**src/rtl/bow_rx_frame_buf.sv**
```systemverilog
// BoW receive framer: locks on a sync word, captures fixed-length frames into two
// ping-pong banks and drains completed frames as a valid/ready stream with SOF/EOF.
module bow_rx_frame_buf #(
  parameter int                DATA_W    = 16,
  parameter int                FRAME_LEN = 32,
  parameter logic [DATA_W-1:0] SYNC_WORD = 16'h7FFE,
  parameter int                SETUP_CYC = 8
) (
  input  logic              clk_pos,
  input  logic              preset,
  input  logic [DATA_W-1:0] rx_data,
  input  logic              rx_fec,
  input  logic              rx_aux,
  input  logic              rx_valid,
  output logic              rx_ready,
  output logic [DATA_W-1:0] out_data,
  output logic              out_fec,
  output logic              out_aux,
  output logic              out_sof,
  output logic              out_eof,
  output logic              out_valid,
  input  logic              out_ready,
  output logic              overflow,
  output logic [15:0]       frame_cnt,
  output logic [7:0]        drop_cnt
);

  localparam int IDX_W  = (FRAME_LEN > 1) ? $clog2(FRAME_LEN) : 1;
  localparam int AW     = $clog2(2 * FRAME_LEN);
  localparam int WORD_W = DATA_W + 2;
  localparam int SET_W  = (SETUP_CYC > 1) ? $clog2(SETUP_CYC) : 1;
  localparam logic [IDX_W-1:0] LAST_IDX = IDX_W'(FRAME_LEN - 1);
  localparam logic [SET_W-1:0] SET_LAST = SET_W'(SETUP_CYC - 1);

  typedef enum logic [1:0] {
    ST_SETTLE  = 2'd0,
    ST_HUNT    = 2'd1,
    ST_CAPTURE = 2'd2,
    ST_DROP    = 2'd3
  } state_t;

  state_t             r_state;
  state_t             w_state_next;
  logic [SET_W-1:0]   r_settle_cnt;
  logic [IDX_W-1:0]   r_idx;
  logic               r_wr_bank;
  logic               r_rd_bank;
  logic               r_full [2];
  logic [IDX_W-1:0]   r_rd_idx;
  logic               r_fetched_all;
  logic               r_out_valid;
  logic               r_out_sof;
  logic               r_out_eof;
  logic [WORD_W-1:0]  r_rd_word;
  logic               r_overflow;
  logic [15:0]        r_frame_cnt;
  logic [7:0]         r_drop_cnt;
  logic [WORD_W-1:0]  r_mem [2*FRAME_LEN];

  logic               w_cap_we;
  logic               w_cap_done;
  logic               w_drop;
  logic               w_wr_free;
  logic               w_xfer;
  logic               w_eof_xfer;
  logic               w_load_ok;
  logic               w_fetch_bank;
  logic               w_load;
  logic [AW-1:0]      w_wr_addr;
  logic [AW-1:0]      w_rd_addr;

  // A bank whose EOF is accepted this very cycle is already reusable.
  assign w_wr_free = ~r_full[r_wr_bank] | (w_eof_xfer & (r_rd_bank == r_wr_bank));

  assign w_wr_addr = AW'(r_idx) + (r_wr_bank ? AW'(FRAME_LEN) : AW'(0));

  always_ff @(posedge clk_pos) begin
    if (preset) begin
      r_state <= ST_SETTLE;
    end else begin
      r_state <= w_state_next;
    end
  end

  always_comb begin
    w_state_next = r_state;
    w_cap_we     = 1'b0;
    w_cap_done   = 1'b0;
    w_drop       = 1'b0;
    case (r_state)
      ST_SETTLE: begin
        if (rx_valid && (r_settle_cnt == SET_LAST)) w_state_next = ST_HUNT;
      end
      ST_HUNT: begin
        if (rx_valid && (rx_data == SYNC_WORD)) begin
          if (w_wr_free) begin
            w_state_next = ST_CAPTURE;
          end else begin
            w_state_next = ST_DROP;
            w_drop       = 1'b1;
          end
        end
      end
      ST_CAPTURE: begin
        if (rx_valid) begin
          w_cap_we = 1'b1;
          if (r_idx == LAST_IDX) begin
            w_cap_done   = 1'b1;
            w_state_next = ST_HUNT;
          end
        end
      end
      ST_DROP: begin
        if (rx_valid && (r_idx == LAST_IDX)) w_state_next = ST_HUNT;
      end
      default: w_state_next = ST_SETTLE;
    endcase
  end

  always_ff @(posedge clk_pos) begin
    if (preset) begin
      r_settle_cnt <= '0;
      r_idx        <= '0;
      r_wr_bank    <= 1'b0;
      r_overflow   <= 1'b0;
      r_drop_cnt   <= '0;
    end else begin
      r_overflow <= w_drop;
      if ((r_state == ST_SETTLE) && rx_valid && (r_settle_cnt != SET_LAST)) begin
        r_settle_cnt <= r_settle_cnt + 1'b1;
      end
      if (r_state == ST_HUNT) begin
        r_idx <= '0;
      end else if (((r_state == ST_CAPTURE) || (r_state == ST_DROP)) && rx_valid) begin
        r_idx <= (r_idx == LAST_IDX) ? '0 : r_idx + 1'b1;
      end
      if (w_cap_done) r_wr_bank <= ~r_wr_bank;
      if (w_drop && (r_drop_cnt != 8'hFF)) r_drop_cnt <= r_drop_cnt + 1'b1;
    end
  end

  always_ff @(posedge clk_pos) begin
    if (w_cap_we) r_mem[w_wr_addr] <= {rx_data, rx_fec, rx_aux};
  end

  generate
    for (genvar gi = 0; gi < 2; gi++) begin : g_bank
      always_ff @(posedge clk_pos) begin
        if (preset) begin
          r_full[gi] <= 1'b0;
        end else if (w_cap_done && (r_wr_bank == 1'(gi))) begin
          r_full[gi] <= 1'b1;
        end else if (w_eof_xfer && (r_rd_bank == 1'(gi))) begin
          r_full[gi] <= 1'b0;
        end
      end
    end
  endgenerate

  // Output slot refills when empty or consumed; on EOF it pulls word 0 of the other bank.
  assign w_xfer       = r_out_valid & out_ready;
  assign w_eof_xfer   = w_xfer & r_out_eof;
  assign w_load_ok    = ~r_out_valid | out_ready;
  assign w_fetch_bank = w_eof_xfer ? ~r_rd_bank : r_rd_bank;
  assign w_load       = w_load_ok & r_full[w_fetch_bank] & (w_eof_xfer | ~r_fetched_all);
  assign w_rd_addr    = AW'(r_rd_idx) + (w_fetch_bank ? AW'(FRAME_LEN) : AW'(0));

  always_ff @(posedge clk_pos) begin
    if (w_load) r_rd_word <= r_mem[w_rd_addr];
  end

  always_ff @(posedge clk_pos) begin
    if (preset) begin
      r_out_valid   <= 1'b0;
      r_out_sof     <= 1'b0;
      r_out_eof     <= 1'b0;
      r_rd_idx      <= '0;
      r_fetched_all <= 1'b0;
      r_rd_bank     <= 1'b0;
      r_frame_cnt   <= '0;
    end else begin
      if (w_load) begin
        r_out_valid   <= 1'b1;
        r_out_sof     <= (r_rd_idx == '0);
        r_out_eof     <= (r_rd_idx == LAST_IDX);
        r_rd_idx      <= (r_rd_idx == LAST_IDX) ? '0 : r_rd_idx + 1'b1;
        r_fetched_all <= (r_rd_idx == LAST_IDX);
      end else begin
        if (w_xfer) begin
          r_out_valid <= 1'b0;
          r_out_sof   <= 1'b0;
          r_out_eof   <= 1'b0;
        end
        if (w_eof_xfer) r_fetched_all <= 1'b0;
      end
      if (w_eof_xfer) begin
        r_rd_bank   <= ~r_rd_bank;
        r_frame_cnt <= r_frame_cnt + 1'b1;
      end
    end
  end

  assign rx_ready  = ~preset & (r_state != ST_SETTLE);
  assign {out_data, out_fec, out_aux} = r_out_valid ? r_rd_word : '0;
  assign out_sof   = r_out_sof;
  assign out_eof   = r_out_eof;
  assign out_valid = r_out_valid;
  assign overflow  = r_overflow;
  assign frame_cnt = r_frame_cnt;
  assign drop_cnt  = r_drop_cnt;

endmodule

```
**config.mk**
```make
export PLATFORM = asap7
export DESIGN_NAME = bow_rx_frame_buf
export DESIGN_NICKNAME = d
export VERILOG_FILES = /design/src/rtl/bow_rx_frame_buf.sv
export SDC_FILE = /design/constraint.sdc
export NUM_CORES = 1
export LEC_CHECK = 0
export ABC_AREA = 1
export BUFFER_PORTS_ARGS = -buffer_cell BUFx2_ASAP7_75t_R
export CORE_MARGIN = 0.5
export CORE_UTILIZATION = 45
export CORNER = TC
export CTS_CLUSTER_DIAMETER = 25
export CTS_CLUSTER_SIZE = 12
export DETAILED_ROUTE_END_ITERATION = 16
export GPL_ROUTABILITY_DRIVEN = 0
export PLACE_DENSITY = 0.74
export REMOVE_ABC_BUFFERS = 1
export SYNTH_ARGS = -nofsm -noshare
export SYNTH_HDL_FRONTEND = slang
export SYNTH_SLANG_ARGS = --single-unit
export TNS_END_PERCENT = 50
```
**constraint.sdc**
```tcl
# times in ps, capacitances in fF
create_clock -name clk_pos -period 290 [get_ports clk_pos]
set_input_delay 29 -clock clk_pos [delete_from_list [all_inputs] [get_ports clk_pos]]
set_output_delay 29 -clock clk_pos [all_outputs]
set_load 2 [all_outputs]
```
After elaboration in Yosys (flattened, before gate mapping). Memory sizes are Yosys's and may differ from the RTL's. A register that Yosys moved wholly into a read port is not among the register bits. Index checks and enable logic that the tools add are counted.

Output and inout port bits: 47. Memories: 2. Flip-flop bits (word level): 46. RAM bits: 1154.

Eq/ne operators: 15. Reductions and logical operators: 19. Bitwise logic cells: 19. Add/subtract/negate cells: 7. Mux-type cells: 51.

Memory list: r_mem (depth 64, width 18, rd ports 1, clocked after memory_dff 1, wr ports 1, line 58) `logic [WORD_W-1:0] r_mem [2*FRAME_LEN];`; r_full (depth 2, width 1, rd ports 2, clocked after memory_dff 1, wr ports 2, line 48) `logic r_full [2];`.

Operators with widths (count): two-way mux 1 bit (40); two-way mux 18 bit (1); adder 16 x 1 -> 16 bit (second input constant) (1); == test 16 x 15 -> 1 bit (second input constant) (1); adder 5 x 6 -> 6 bit (2); two-way mux 6 bit (2); logical AND 1 bit (11); adder 5 x 1 -> 5 bit (second input constant) (2); == test 5 bit (second input constant) (2); two-way mux 2 bit (5); two-way mux 5 bit (2); != test 2 bit (second input constant) (5); adder 8 x 1 -> 8 bit (second input constant) (1); != test 8 bit (second input constant) (1); one-hot mux 2 bit (4 select lines) (1); OR 1 bit (7); AND 1 bit (6); NOT 1 bit (6); nonzero test 2 bit (3); logical NOT 5 bit (1); AND reduction 5 bit (1); == test 2 bit (second input constant) (2); adder 3 x 1 -> 3 bit (second input constant) (1); == test 3 bit (second input constant) (1); other kinds (6) (6).

Depth between registers and ports, before layout. Gate-level depths: netlist (run 1).

Word-level depth: 10. Gate-level depth with buffers: 12. Gate-level depth less buffers: 11.

Worst setup path after synthesis (run 1). OpenSTA, ideal clock, no wires.

Path kind: flip-flop to flip-flop. From: reg r_state[1]. To: mem r_mem[40][14] in the netlist's numbering. Data arrival time: 306.4 ps. Stages on the path, launching flop included: 9. Data required time: 272.0 ps. Path slack: -34.5 ps. Clock period less this slack: 324.5 ps. Path buffers: 2. Cell sequence: DFFHQNx1 -> INVx1 -> AND3x1 -> AND4x1 -> BUFx3 -> NAND2x1 -> BUFx2 -> NAND2x1 -> OA21x2.

Cells in the longest elaborated chain, start to end: 4.

Ends and longest elaborated chain: start, declared (line 42) `state_t r_state;`; start signal, assigned (line 81) `r_state <= w_state_next;`; == test 2 bit (line 90) `case (r_state)`; two-way mux 1 bit (line 90); two-way mux 1 bit (line 143) `if (w_cap_we) r_mem[w_wr_addr] <= {rx_data, rx_fec, rx_aux};`; two-way mux 1 bit (not written as such) (line 143); end, declared (line 58).

No other way between the ends.

Worst setup path in the final report (run 1).
From: reg r_rd_idx[0]. To: reg r_rd_word[4], read port of r_mem.

Cells in the longest elaborated chain, start to end: 1.

Ends and longest elaborated chain: start, declared (line 49) `logic [IDX_W-1:0] r_rd_idx;`; start signal, assigned (line 186) `r_rd_idx <= (r_rd_idx == LAST_IDX) ? '0 : r_rd_idx + 1'b1;`; adder 5 x 6 -> 6 bit (line 166) `assign w_rd_addr = AW'(r_rd_idx) + (w_fetch_bank ? AW'(FRAME_LEN) : AW'(0));`; end, declared (line 54) `logic [WORD_W-1:0] r_rd_word;`.

No other way between the ends. A chain may end at the register's enable or synchronous reset.

==> results_dict.tcl, run 1 <==
set metrics [dict create \
    status "finished with violations" \
    violations "negative setup slack" \
    hold_viol 0 \
    syn-cell-area_um2 881 \
    dr.pass1.iters 4 \
    ys_async_sr_fraction_pct 0 \
    slew_viol_final 0 \
    synth_seq_cells 1219 \
    cts_tree "done" \
    cap_violations 0 \
    end_kind "flip-flop" \
    htreeDepth 3 \
    total_power_mw 11.7 \
    dp_hpwl_um 16000 \
    grt_pass1_wl_um 34500 \
    die_h_um 45.2 \
    crit_type "reg2reg" \
    coreArea_um2 1940 \
    avgSynthCellArea_um2 0.123 \
    period_minus_slack_ps 354 \
    grt_util_all_layers_pct 13.8 \
    cts.clk_slew.worst_paths_ps 13 \
    synth_area_leaders "DFFHQNx1, AO21x1, NOR2x1, AOI21x1, NAND2x1" \
    worst_pin_slew_ps 162 \
    synth_most_common_cell "DFFHQNx1" \
    startpoint_type "flip-flop" \
    die_area_um2 2050 \
    hp-class "in2reg" \
    fin_crit_sh_pct 122 \
    clk_latency_ps 108 \
    cts_sinks 1219 \
    fillCellCount 8807 \
    vias 65518 \
    antenna_left 0 \
    wl_per_cell_um 3.15 \
    crit_fanout 16 \
    first_global_vias 55707 \
    start_util_pct 45.3 \
    layout_setup_ws_ps -63.9 \
    grt_overflow_total 0 \
    area_growth_pct 16.7 \
    ir_drop_uv 7450 \
    final_nets 7567 \
    wirelength_um 25100 \
    avgViaCountPerCell 8.21 \
    synth_cell_types 33 \
    fin_tns_setup_ps -17614 \
    power.leakage_nw 1170 \
    relSlewSlack_pct 49.5 \
    max_freq_ghz 2.83 \
    yosysWarnings 1 \
    fin_skew_ps 17.0 \
    netlist.area_leader.share_pct 40.4 \
    final_layout_size_suffix_gt1_share_pct 23.6 \
    ys_seq_area_share_pct 40.4 \
    drcViolationCount 0 \
    clockBufferDepth 3 \
    power_density_nw_per_um2 11300 \
    setup_violations 1136 \
    yosys.area.top_type "DFFHQNx1" \
    ios 69 \
    dieWidth_um 45.2 \
    synthFlopType "DFFHQNx1" \
    critPathArrivalTime_ps 444 \
    insertedDiodeCount 0 \
    syn_inst 7141 \
    num_rows 163 \
    drtIter0Drc 1284 \
    grt_max_degree 51 \
    cts_buffers 111 \
    crit_required_ps 380 \
    ys_top_cells_by_count "DFFHQNx1, AO21x1, NOR2x1" \
    cts_root_buffer "BUFx16f" \
    portBuffers 68 \
    rsz0062_at_grt "true" \
]
[logic make-up (layout without fill, tap and decap cells)]
logic type	after synthesis	in the layout	share of synthesized area (%)
compound gates	2581	2581	30.1
xor+xnor	11	11	0.200
buf+inv	1281	1712	8.63
simple gates	2049	2049	20.7
flops	1219	1219	40.4
[per-stage QoR]
stage          instances  worst slack (ps)  instance area, um2  hold slack [ps]  utilization, %
2_1_floorplan       6550             -5526                 835             23.7               -
3_3_place_gp        7609             -66.2                 922             57.3            47.4
3_5_place_dp        7609             -70.2                 922             57.8            47.4
4_1_cts             7886             -49.9                1000            0.725            51.5
5_1_grt             7980             -63.2                1030             6.65            52.9
6_report            7980             -63.9                1030             11.3            52.9
[worst paths after layout]
path | startpoint | endpoint | slack [ps] | cells past startpoint
setup reg to reg | r_rd_idx[0] | r_rd_word[4] | -64 | 11
hold / removal | rx_data[2] | r_mem[49][4] | 11 | 3
setup / recovery | r_rd_idx[0] | r_rd_word[4] | -64 | 11
hold reg to reg | frame_cnt[1] | frame_cnt[1] | 58 | 1
[worst max-delay path, cell delays in order (launching register included)]
cell	delay, ps
DFFHQNx3	77
BUFx12f	30
BUFx6f	22
BUFx12f	18
BUFx6f	30
NAND2x1	21
AO21x1	24
AOI21x1	14
OAI21x1	18
AOI21x1	22
AOI21x1	25
AOI21x1	12
[sequential cells by signal, indices dropped and copies added, names as in the netlist, named ones only]
signal and count:
r_mem 1152, out_sof 1, r_wr_bank 1, r_full 2, overflow 1, r_rd_idx 5, r_fetched_all 1, r_settle_cnt 3
r_state 2, r_idx 5, r_rd_bank 1, drop_cnt 8, out_eof 1, frame_cnt 16, out_valid 1, r_rd_word 18
[cells in the final DEF (no fill, tap or decap), types with 193 or more instances in the layout]
| cell | instances |
|---|---|
| BUFx3 | 326 |
| INVx1 | 665 |
| DFFHQNx1 | 1214 |
| AO21x1 | 1123 |
| OA21x2 | 373 |
| OAI21x1 | 385 |
| AOI21x1 | 649 |
| NAND2x1 | 713 |
| NOR2x2 | 193 |
| NOR2x1 | 896 |
| BUFx6f | 324 |
[metal layers]
metal	vias to the layer above	global-route usage [%]	wire, um
M7	-	0	13
M6	4	0	23
M5	16	2.44	626
M4	437	3.58	3800
M3	4994	28.8	12400
M2	36341	32.4	8280
M1	23726	-	-
[layout make-up]
class | instances | area (um2) | area share (%)
repair buffers | 880 | 115 | 11.2
repair inverters | 2 | 0.219 | 0.0213
multi-input cells | 4641 | 462 | 45.0
clock inverters | 6 | 1.92 | 0.187
clock buffers | 134 | 49.5 | 4.82
flip-flops and latches | 1219 | 356 | 34.6
well taps | 408 | 11.9 | 1.16
inverters | 690 | 31.3 | 3.04
[timing repair]
action	in CTS	in global routing
setup buffers	66	57
pin swaps	54	66
gates resized for setup	289	320
cloned	45	43
hold buffers	28	0
hold endpoints to repair	239	0
endpoints found under the setup margin	748	990
[where the power goes]
| group | switching, mW | internal, mW | leakage, nW |
|---|---|---|---|
| combinational | 0.306 | 0.257 | 822 |
| sequential | 0.132 | 5.12 | 269 |
| clock | 2.00 | 3.84 | 81.7 |
| total | 2.44 | 9.22 | 1170 |
Power figures use the tool's default switching activity.
==> run 2, diff against run 1 <==
Settings changed: ABC_AREA 1 to unset, CTS_CLUSTER_SIZE 12 to unset.
==> run 2 against run 1 <==
  * The flow still finishes with violations (negative setup slack)
  * Register-to-register slack got worse by 35 ps
  * Fmax decreased by 9.1%
  * Setup slack got worse by 35 ps
  * Power decreased by 15%
  * Sequential share of layout area increased by 4.1 points
  * Synthesized cell count decreased by 6.3%
  * Utilization decreased by 2.4 points
==> results_dict.tcl, run 2 <==
set metrics [dict create \
    dr.pass1.iters 4 \
    crit_fanout 34 \
    startpoint_type "flip-flop" \
    fin_crit_sh_pct 134 \
    status "finished with violations" \
    fin_tns_setup_ps -2751 \
    max_freq_ghz 2.57 \
    layout_setup_ws_ps -99.4 \
    multi_input_area_um2 403 \
    yosys.area.top_type "DFFHQNx1" \
    start_util_pct 45.2 \
    crit_type "reg2reg" \
    cts_tree "done" \
    synth_seq_cells 1219 \
    violations "negative setup slack" \
    fin_skew_ps 11.3 \
    min_from "rx_data[5]" \
    avgViaCountPerCell 8.08 \
    coreArea_um2 1820 \
    min_to "r_mem[29][7]" \
    vias 58574 \
    slew_viol_final 0 \
    cts_buffers 67 \
    end_kind "flip-flop" \
    ff2ff_setup_slack_ps -99 \
    fillCellCount 8341 \
    power_density_nw_per_um2 10800 \
    cap_violations 0 \
    syn_inst 6691 \
    ys_async_sr_fraction_pct 0 \
    wl_m4_um 2740 \
    wl_m2_um 7410 \
    synth_area_leaders "DFFHQNx1, AO21x1, NOR2x1, OA211x2, NAND2x1" \
    insertedDiodeCount 0 \
    rsz0062_at_grt "true" \
    clk_latency_ps 97 \
    first_global_vias 50215 \
    syn-cell-area_um2 822 \
    portBuffers 68 \
    ys_seq_area_share_pct 43.2 \
    regMostFlops "r_mem" \
    drcViolationCount 0 \
    htreeDepth 3 \
    cts.clk_slew.worst_paths_ps 20 \
    grt_max_degree 65 \
    setup_violations 167 \
    synth_cell_types 33 \
    seq_area_um2 356 \
    r2r_end "r_rd_word[3]" \
    route.m3.wl_um 10200 \
    hp-class "in2reg" \
    clockBufferDepth 3 \
    worstReg2RegStart "r_rd_idx[1]" \
    final_layout_size_suffix_gt1_share_pct 24.4 \
    grt_overflow_total 0 \
    layout_commonest_cell "AO21x1" \
    critPathArrivalTime_ps 467 \
    hold_viol 0 \
    drtIter0Drc 1634 \
    cts_sinks 1219 \
    synthFlopType "DFFHQNx1" \
    ff2ff_path_depth 10 \
    period_minus_slack_ps 389 \
    dp_hpwl_um 13400 \
    wl_per_cell_um 2.86 \
    largest_register_ffs 1152 \
    crit_required_ps 368 \
    antenna_left 0 \
    ir_drop_uv 7720 \
    final_nets 6825 \
    synth_most_common_cell "AO21x1" \
    yosysWarnings 1 \
    place_ws_ps -95.4 \
    area_growth_pct 11.6 \
    grt_util_all_layers_pct 12.2 \
    avgSynthCellArea_um2 0.123 \
    grt_pass1_wl_um 29200 \
    dieWidth_um 43.7 \
    layout_common_cells "AO21x1, DFFHQNx1, NOR2x1" \
    ios 69 \
    die_h_um 43.7 \
    total_power_mw 9.94 \
    min_path_cells 3 \
    num_rows 158 \
    relSlewSlack_pct 24.3 \
    die_area_um2 1910 \
    netlist.area_leader.share_pct 43.2 \
    worst_pin_slew_ps 242 \
    ys_top_cells_by_count "AO21x1, DFFHQNx1, NOR2x1" \
    cts_root_buffer "BUFx16f" \
    final_util_pct 50.4 \
    wirelength_um 20700 \
    power.leakage_nw 1050 \
]
run 2: changes by cell type in the layout (fill, tap and decap cells not counted), moves of 211 or more:
cell	previous run	this run
AOI21x1	649	9
OAI21x1	385	13
OA211x2	5	525
OR3x1	27	303
OA21x2	373	46
NOR2x1	896	1107
run 2: through the flow:
stage / hold WS (ps) / instance area (um2) / cells
after global routing: 8.97 / 918 / 7250
after floorplan: 23.7 / 775 / 6050
after CTS: 4.47 / 900 / 7203
final: 14.2 / 918 / 7250
after detailed placement: 59.3 / 850 / 7021
after global placement: 58.3 / 850 / 7021
run 2: report_power, final:
| group | switching [mW] | internal, mW |
|---|---|---|
| Combinational | 0.158 | 0.111 |
| Sequential | 0.0524 | 5.02 |
| Clock | 1.81 | 2.78 |
run 2: layout make-up:
type,instances,share of cell area (%)
Clock inverter,14,0.207
Tap cell,396,1.26
Clock buffer,106,3.93
Timing Repair Buffer,683,9.21
Multi-Input combinational cell,4274,44.0
Timing Repair inverter,1,0.00953
Sequential cell,1219,38.7
Inverter,557,2.68
run 2: worst max-delay path by stage:
stage                start             to  slack, ps  cells past startpoint
2_1_floorplan  r_rd_idx[1]   r_rd_word[8]      -4960                      7
3_3_place_gp   r_rd_idx[1]  r_rd_word[12]        -94                     10
3_5_place_dp   r_rd_idx[1]  r_rd_word[13]        -95                     10
4_1_cts        r_rd_idx[1]  r_rd_word[13]        -82                     10
5_1_grt        r_rd_idx[1]   r_rd_word[3]        -95                     10
6_report       r_rd_idx[1]   r_rd_word[3]        -99                     10
run 2: critical path, stage by stage, from the launching register on:
cell,delay (ps)
DFFHQNx3,77
BUFx12f,28
BUFx6f,29
BUFx10,30
NAND2x1,22
OA211x2,28
OR3x1,18
AND3x1,26
OR3x1,28
AND4x1,43
OR3x1,19
run 2: kinds of logic (layout without fill, tap and decap cells):
| kind of cell | count (synthesis) | in the layout | synth area share (%) |
|---|---|---|---|
| XOR/XNOR | 12 | 12 | 0.236 |
| flip-flops | 1219 | 1219 | 43.2 |
| buffers and inverters | 1198 | 1361 | 8.72 |
| AO/OA/AOI/OAI | 1922 | 1922 | 22.8 |
| AND/OR/NAND/NOR | 2340 | 2340 | 25.0 |
run 2: what timing repair did:
action	4_1_cts	5_1_grt
hold buffers	19	0
setup buffers	33	12
resized for setup	147	247
pin swaps	33	37
hold endpoints to repair	85	0
setup endpoints to repair	668	758
cloned	11	37
run 2: layer usage:
layer  up-vias  share of wire, %  track usage (%)
M7           -            0.0097                0
M6           2                 0                0
M5           2               2.0             1.85
M4         270                13             3.02
M3        3929                49             25.3
M2       32190                36             29.2
M1       22181                 -                -
==> run 3, diff against run 2 <==
Settings changed: CAP_MARGIN set to 15, CELL_PAD_IN_SITES_DETAIL_PLACEMENT set to 1, CELL_PAD_IN_SITES_GLOBAL_PLACEMENT set to 1, PLACE_DENSITY 0.74 to 0.86, SLEW_MARGIN set to 10.
==> run 3 against run 2 <==
  * The flow still finishes with violations (negative setup slack)
  * Cell area up 1.7%
  * Setup slack better by 3.3 ps
  * Wire length up 11%
  * Final cell count up 0.61%
  * Register-to-register slack better by 3 ps
  * Clock skew down 0.83 ps
  * Fmax up 0.85%
  * Sequential share of layout area down 0.63 points
  * Combinational power up 5%
  * Via count up 3.6%
  * Global-route usage up 1.0 points
  * Critical endpoint is now r_rd_word[5]
  * Highest routed layer is now M6
==> results_dict.tcl, run 3 (synthesized netlist as in run 2, its figures left out) <==
set metrics [dict create \
    fin_skew_ps 10.4 \
    startpoint_type "flip-flop" \
    regMostFlops "r_mem" \
    layout_commonest_cell "AO21x1" \
    cts_sinks 1219 \
    crit_fanout 7 \
    period_minus_slack_ps 386 \
    wl_m2_um 7960 \
    die_area_um2 1910 \
    place_ws_ps -95.5 \
    final_nets 6870 \
    crit_required_ps 376 \
    whs_ps 16.6 \
    min_to "out_eof" \
    final_util_pct 51.3 \
    avgViaCountPerCell 8.32 \
    finalNonFillerCells 7294 \
    ff2ff_setup_slack_ps -96 \
    relSlewSlack_pct 19.3 \
    wirelength_um 23100 \
    fin_crit_sh_pct 133 \
    power.leakage_nw 1090 \
    violations "negative setup slack" \
    grt_overflow_total 0 \
    power_density_nw_per_um2 10700 \
    place_inst 7031 \
    crit_type "reg2reg" \
    grt_max_degree 65 \
    grt_util_all_layers_pct 13.3 \
    start_util_pct 45.2 \
    coreArea_um2 1820 \
    vias 60710 \
    worst_pin_slew_ps 258 \
    ff2ff_path_depth 10 \
    area_growth_pct 13.5 \
    setup_violations 454 \
    ir_drop_uv 10000 \
    hold_viol 0 \
    fin_area_um2 933 \
    hp-class "in2reg" \
    largest_register_ffs 1152 \
    clk_latency_ps 97 \
    slew_viol_final 0 \
    wl_m4_um 2940 \
    first_global_vias 54942 \
    dr.pass1.iters 7 \
    worstReg2RegStart "r_rd_idx[1]" \
    drcViolationCount 0 \
    fin_tns_setup_ps -4857 \
    status "finished with violations" \
    cts_buffers 66 \
    cts_root_buffer "BUFx16f" \
    critPathArrivalTime_ps 472 \
    grt_pass1_wl_um 31900 \
    r2r_end "r_rd_word[5]" \
    clockBufferDepth 3 \
    min_path_cells 5 \
    htreeDepth 3 \
    rsz0062_at_grt "true" \
    die_h_um 43.7 \
    dieWidth_um 43.7 \
    drtIter0Drc 1390 \
    wl_per_cell_um 3.16 \
    layout_setup_ws_ps -96.1 \
    cap_violations 0 \
    layout_common_cells "AO21x1, DFFHQNx1, NOR2x1" \
    dp_hpwl_um 14700 \
    insertedDiodeCount 0 \
    antenna_left 0 \
    max_freq_ghz 2.59 \
    ios 69 \
    min_from "preset" \
    route.m3.wl_um 11700 \
    cts_tree "done" \
    place_area_um2 852 \
    cts.clk_slew.worst_paths_ps 18 \
    final_layout_size_suffix_gt1_share_pct 25.7 \
    num_rows 158 \
    portBuffers 68 \
    end_kind "flip-flop" \
    total_power_mw 9.97 \
]
-- run 3: power breakdown --
group          internal, mW  leakage, nW  switching [mW]  total [mW]
combinational         0.114          774           0.168       0.283
clock                  2.80         59.1            1.81        4.61
sequential             5.02          260          0.0574        5.08
total                  7.93         1090            2.04        9.97
-- run 3: per-layer routing --
| metal | up-vias | track usage [%] | part of all wire, % |
|---|---|---|---|
| M4 | 336 | 3.52 | 13 |
| M3 | 3973 | 28.1 | 51 |
| M7 | - | 0 | 0 |
| M2 | 34127 | 30.6 | 34 |
| M6 | 0 | 0 | 0.043 |
| M1 | 22270 | - | - |
| M5 | 4 | 2.24 | 2.2 |
-- run 3: layout make-up --
class	instances	area, um2
inverters	557	24.6
multi-input cells	4274	406
well taps	396	11.5
fillers	11372	887
clock inverters	10	1.05
flip-flops and latches	1219	356
repair buffers	730	97.9
clock buffers	108	36.4
-- run 3: worst max-delay path by stage --
stage | startpoint | end | slack [ps] | cells after the start
after floorplan | r_rd_idx[1] | r_rd_word[8] | -4960 | 7
after global placement | r_rd_idx[1] | r_rd_word[12] | -94 | 9
after detailed placement | r_rd_idx[1] | r_rd_word[11] | -96 | 10
after CTS | r_rd_idx[1] | r_rd_word[5] | -81 | 10
after global routing | r_rd_idx[0] | r_rd_word[5] | -96 | 10
final | r_rd_idx[1] | r_rd_word[5] | -96 | 10
-- run 3: timing repair --
item | in CTS | in global routing
endpoints found under the hold margin | 51 | 2
cloned | 6 | 61
pin swaps | 23 | 85
setup buffers | 25 | 42
endpoints found under the setup margin | 876 | 626
resized for setup | 150 | 393
hold buffers | 15 | 1
-- run 3: critical path: stages, from the launching register on --
cell      delay, ps
DFFHQNx3         80
BUFx6f           31
BUFx16f          25
BUFx12f          25
NAND2x1           9
OA211x2          37
OR3x1            30
AO21x2           29
AND3x4           32
AO32x1           35
AO21x1           25
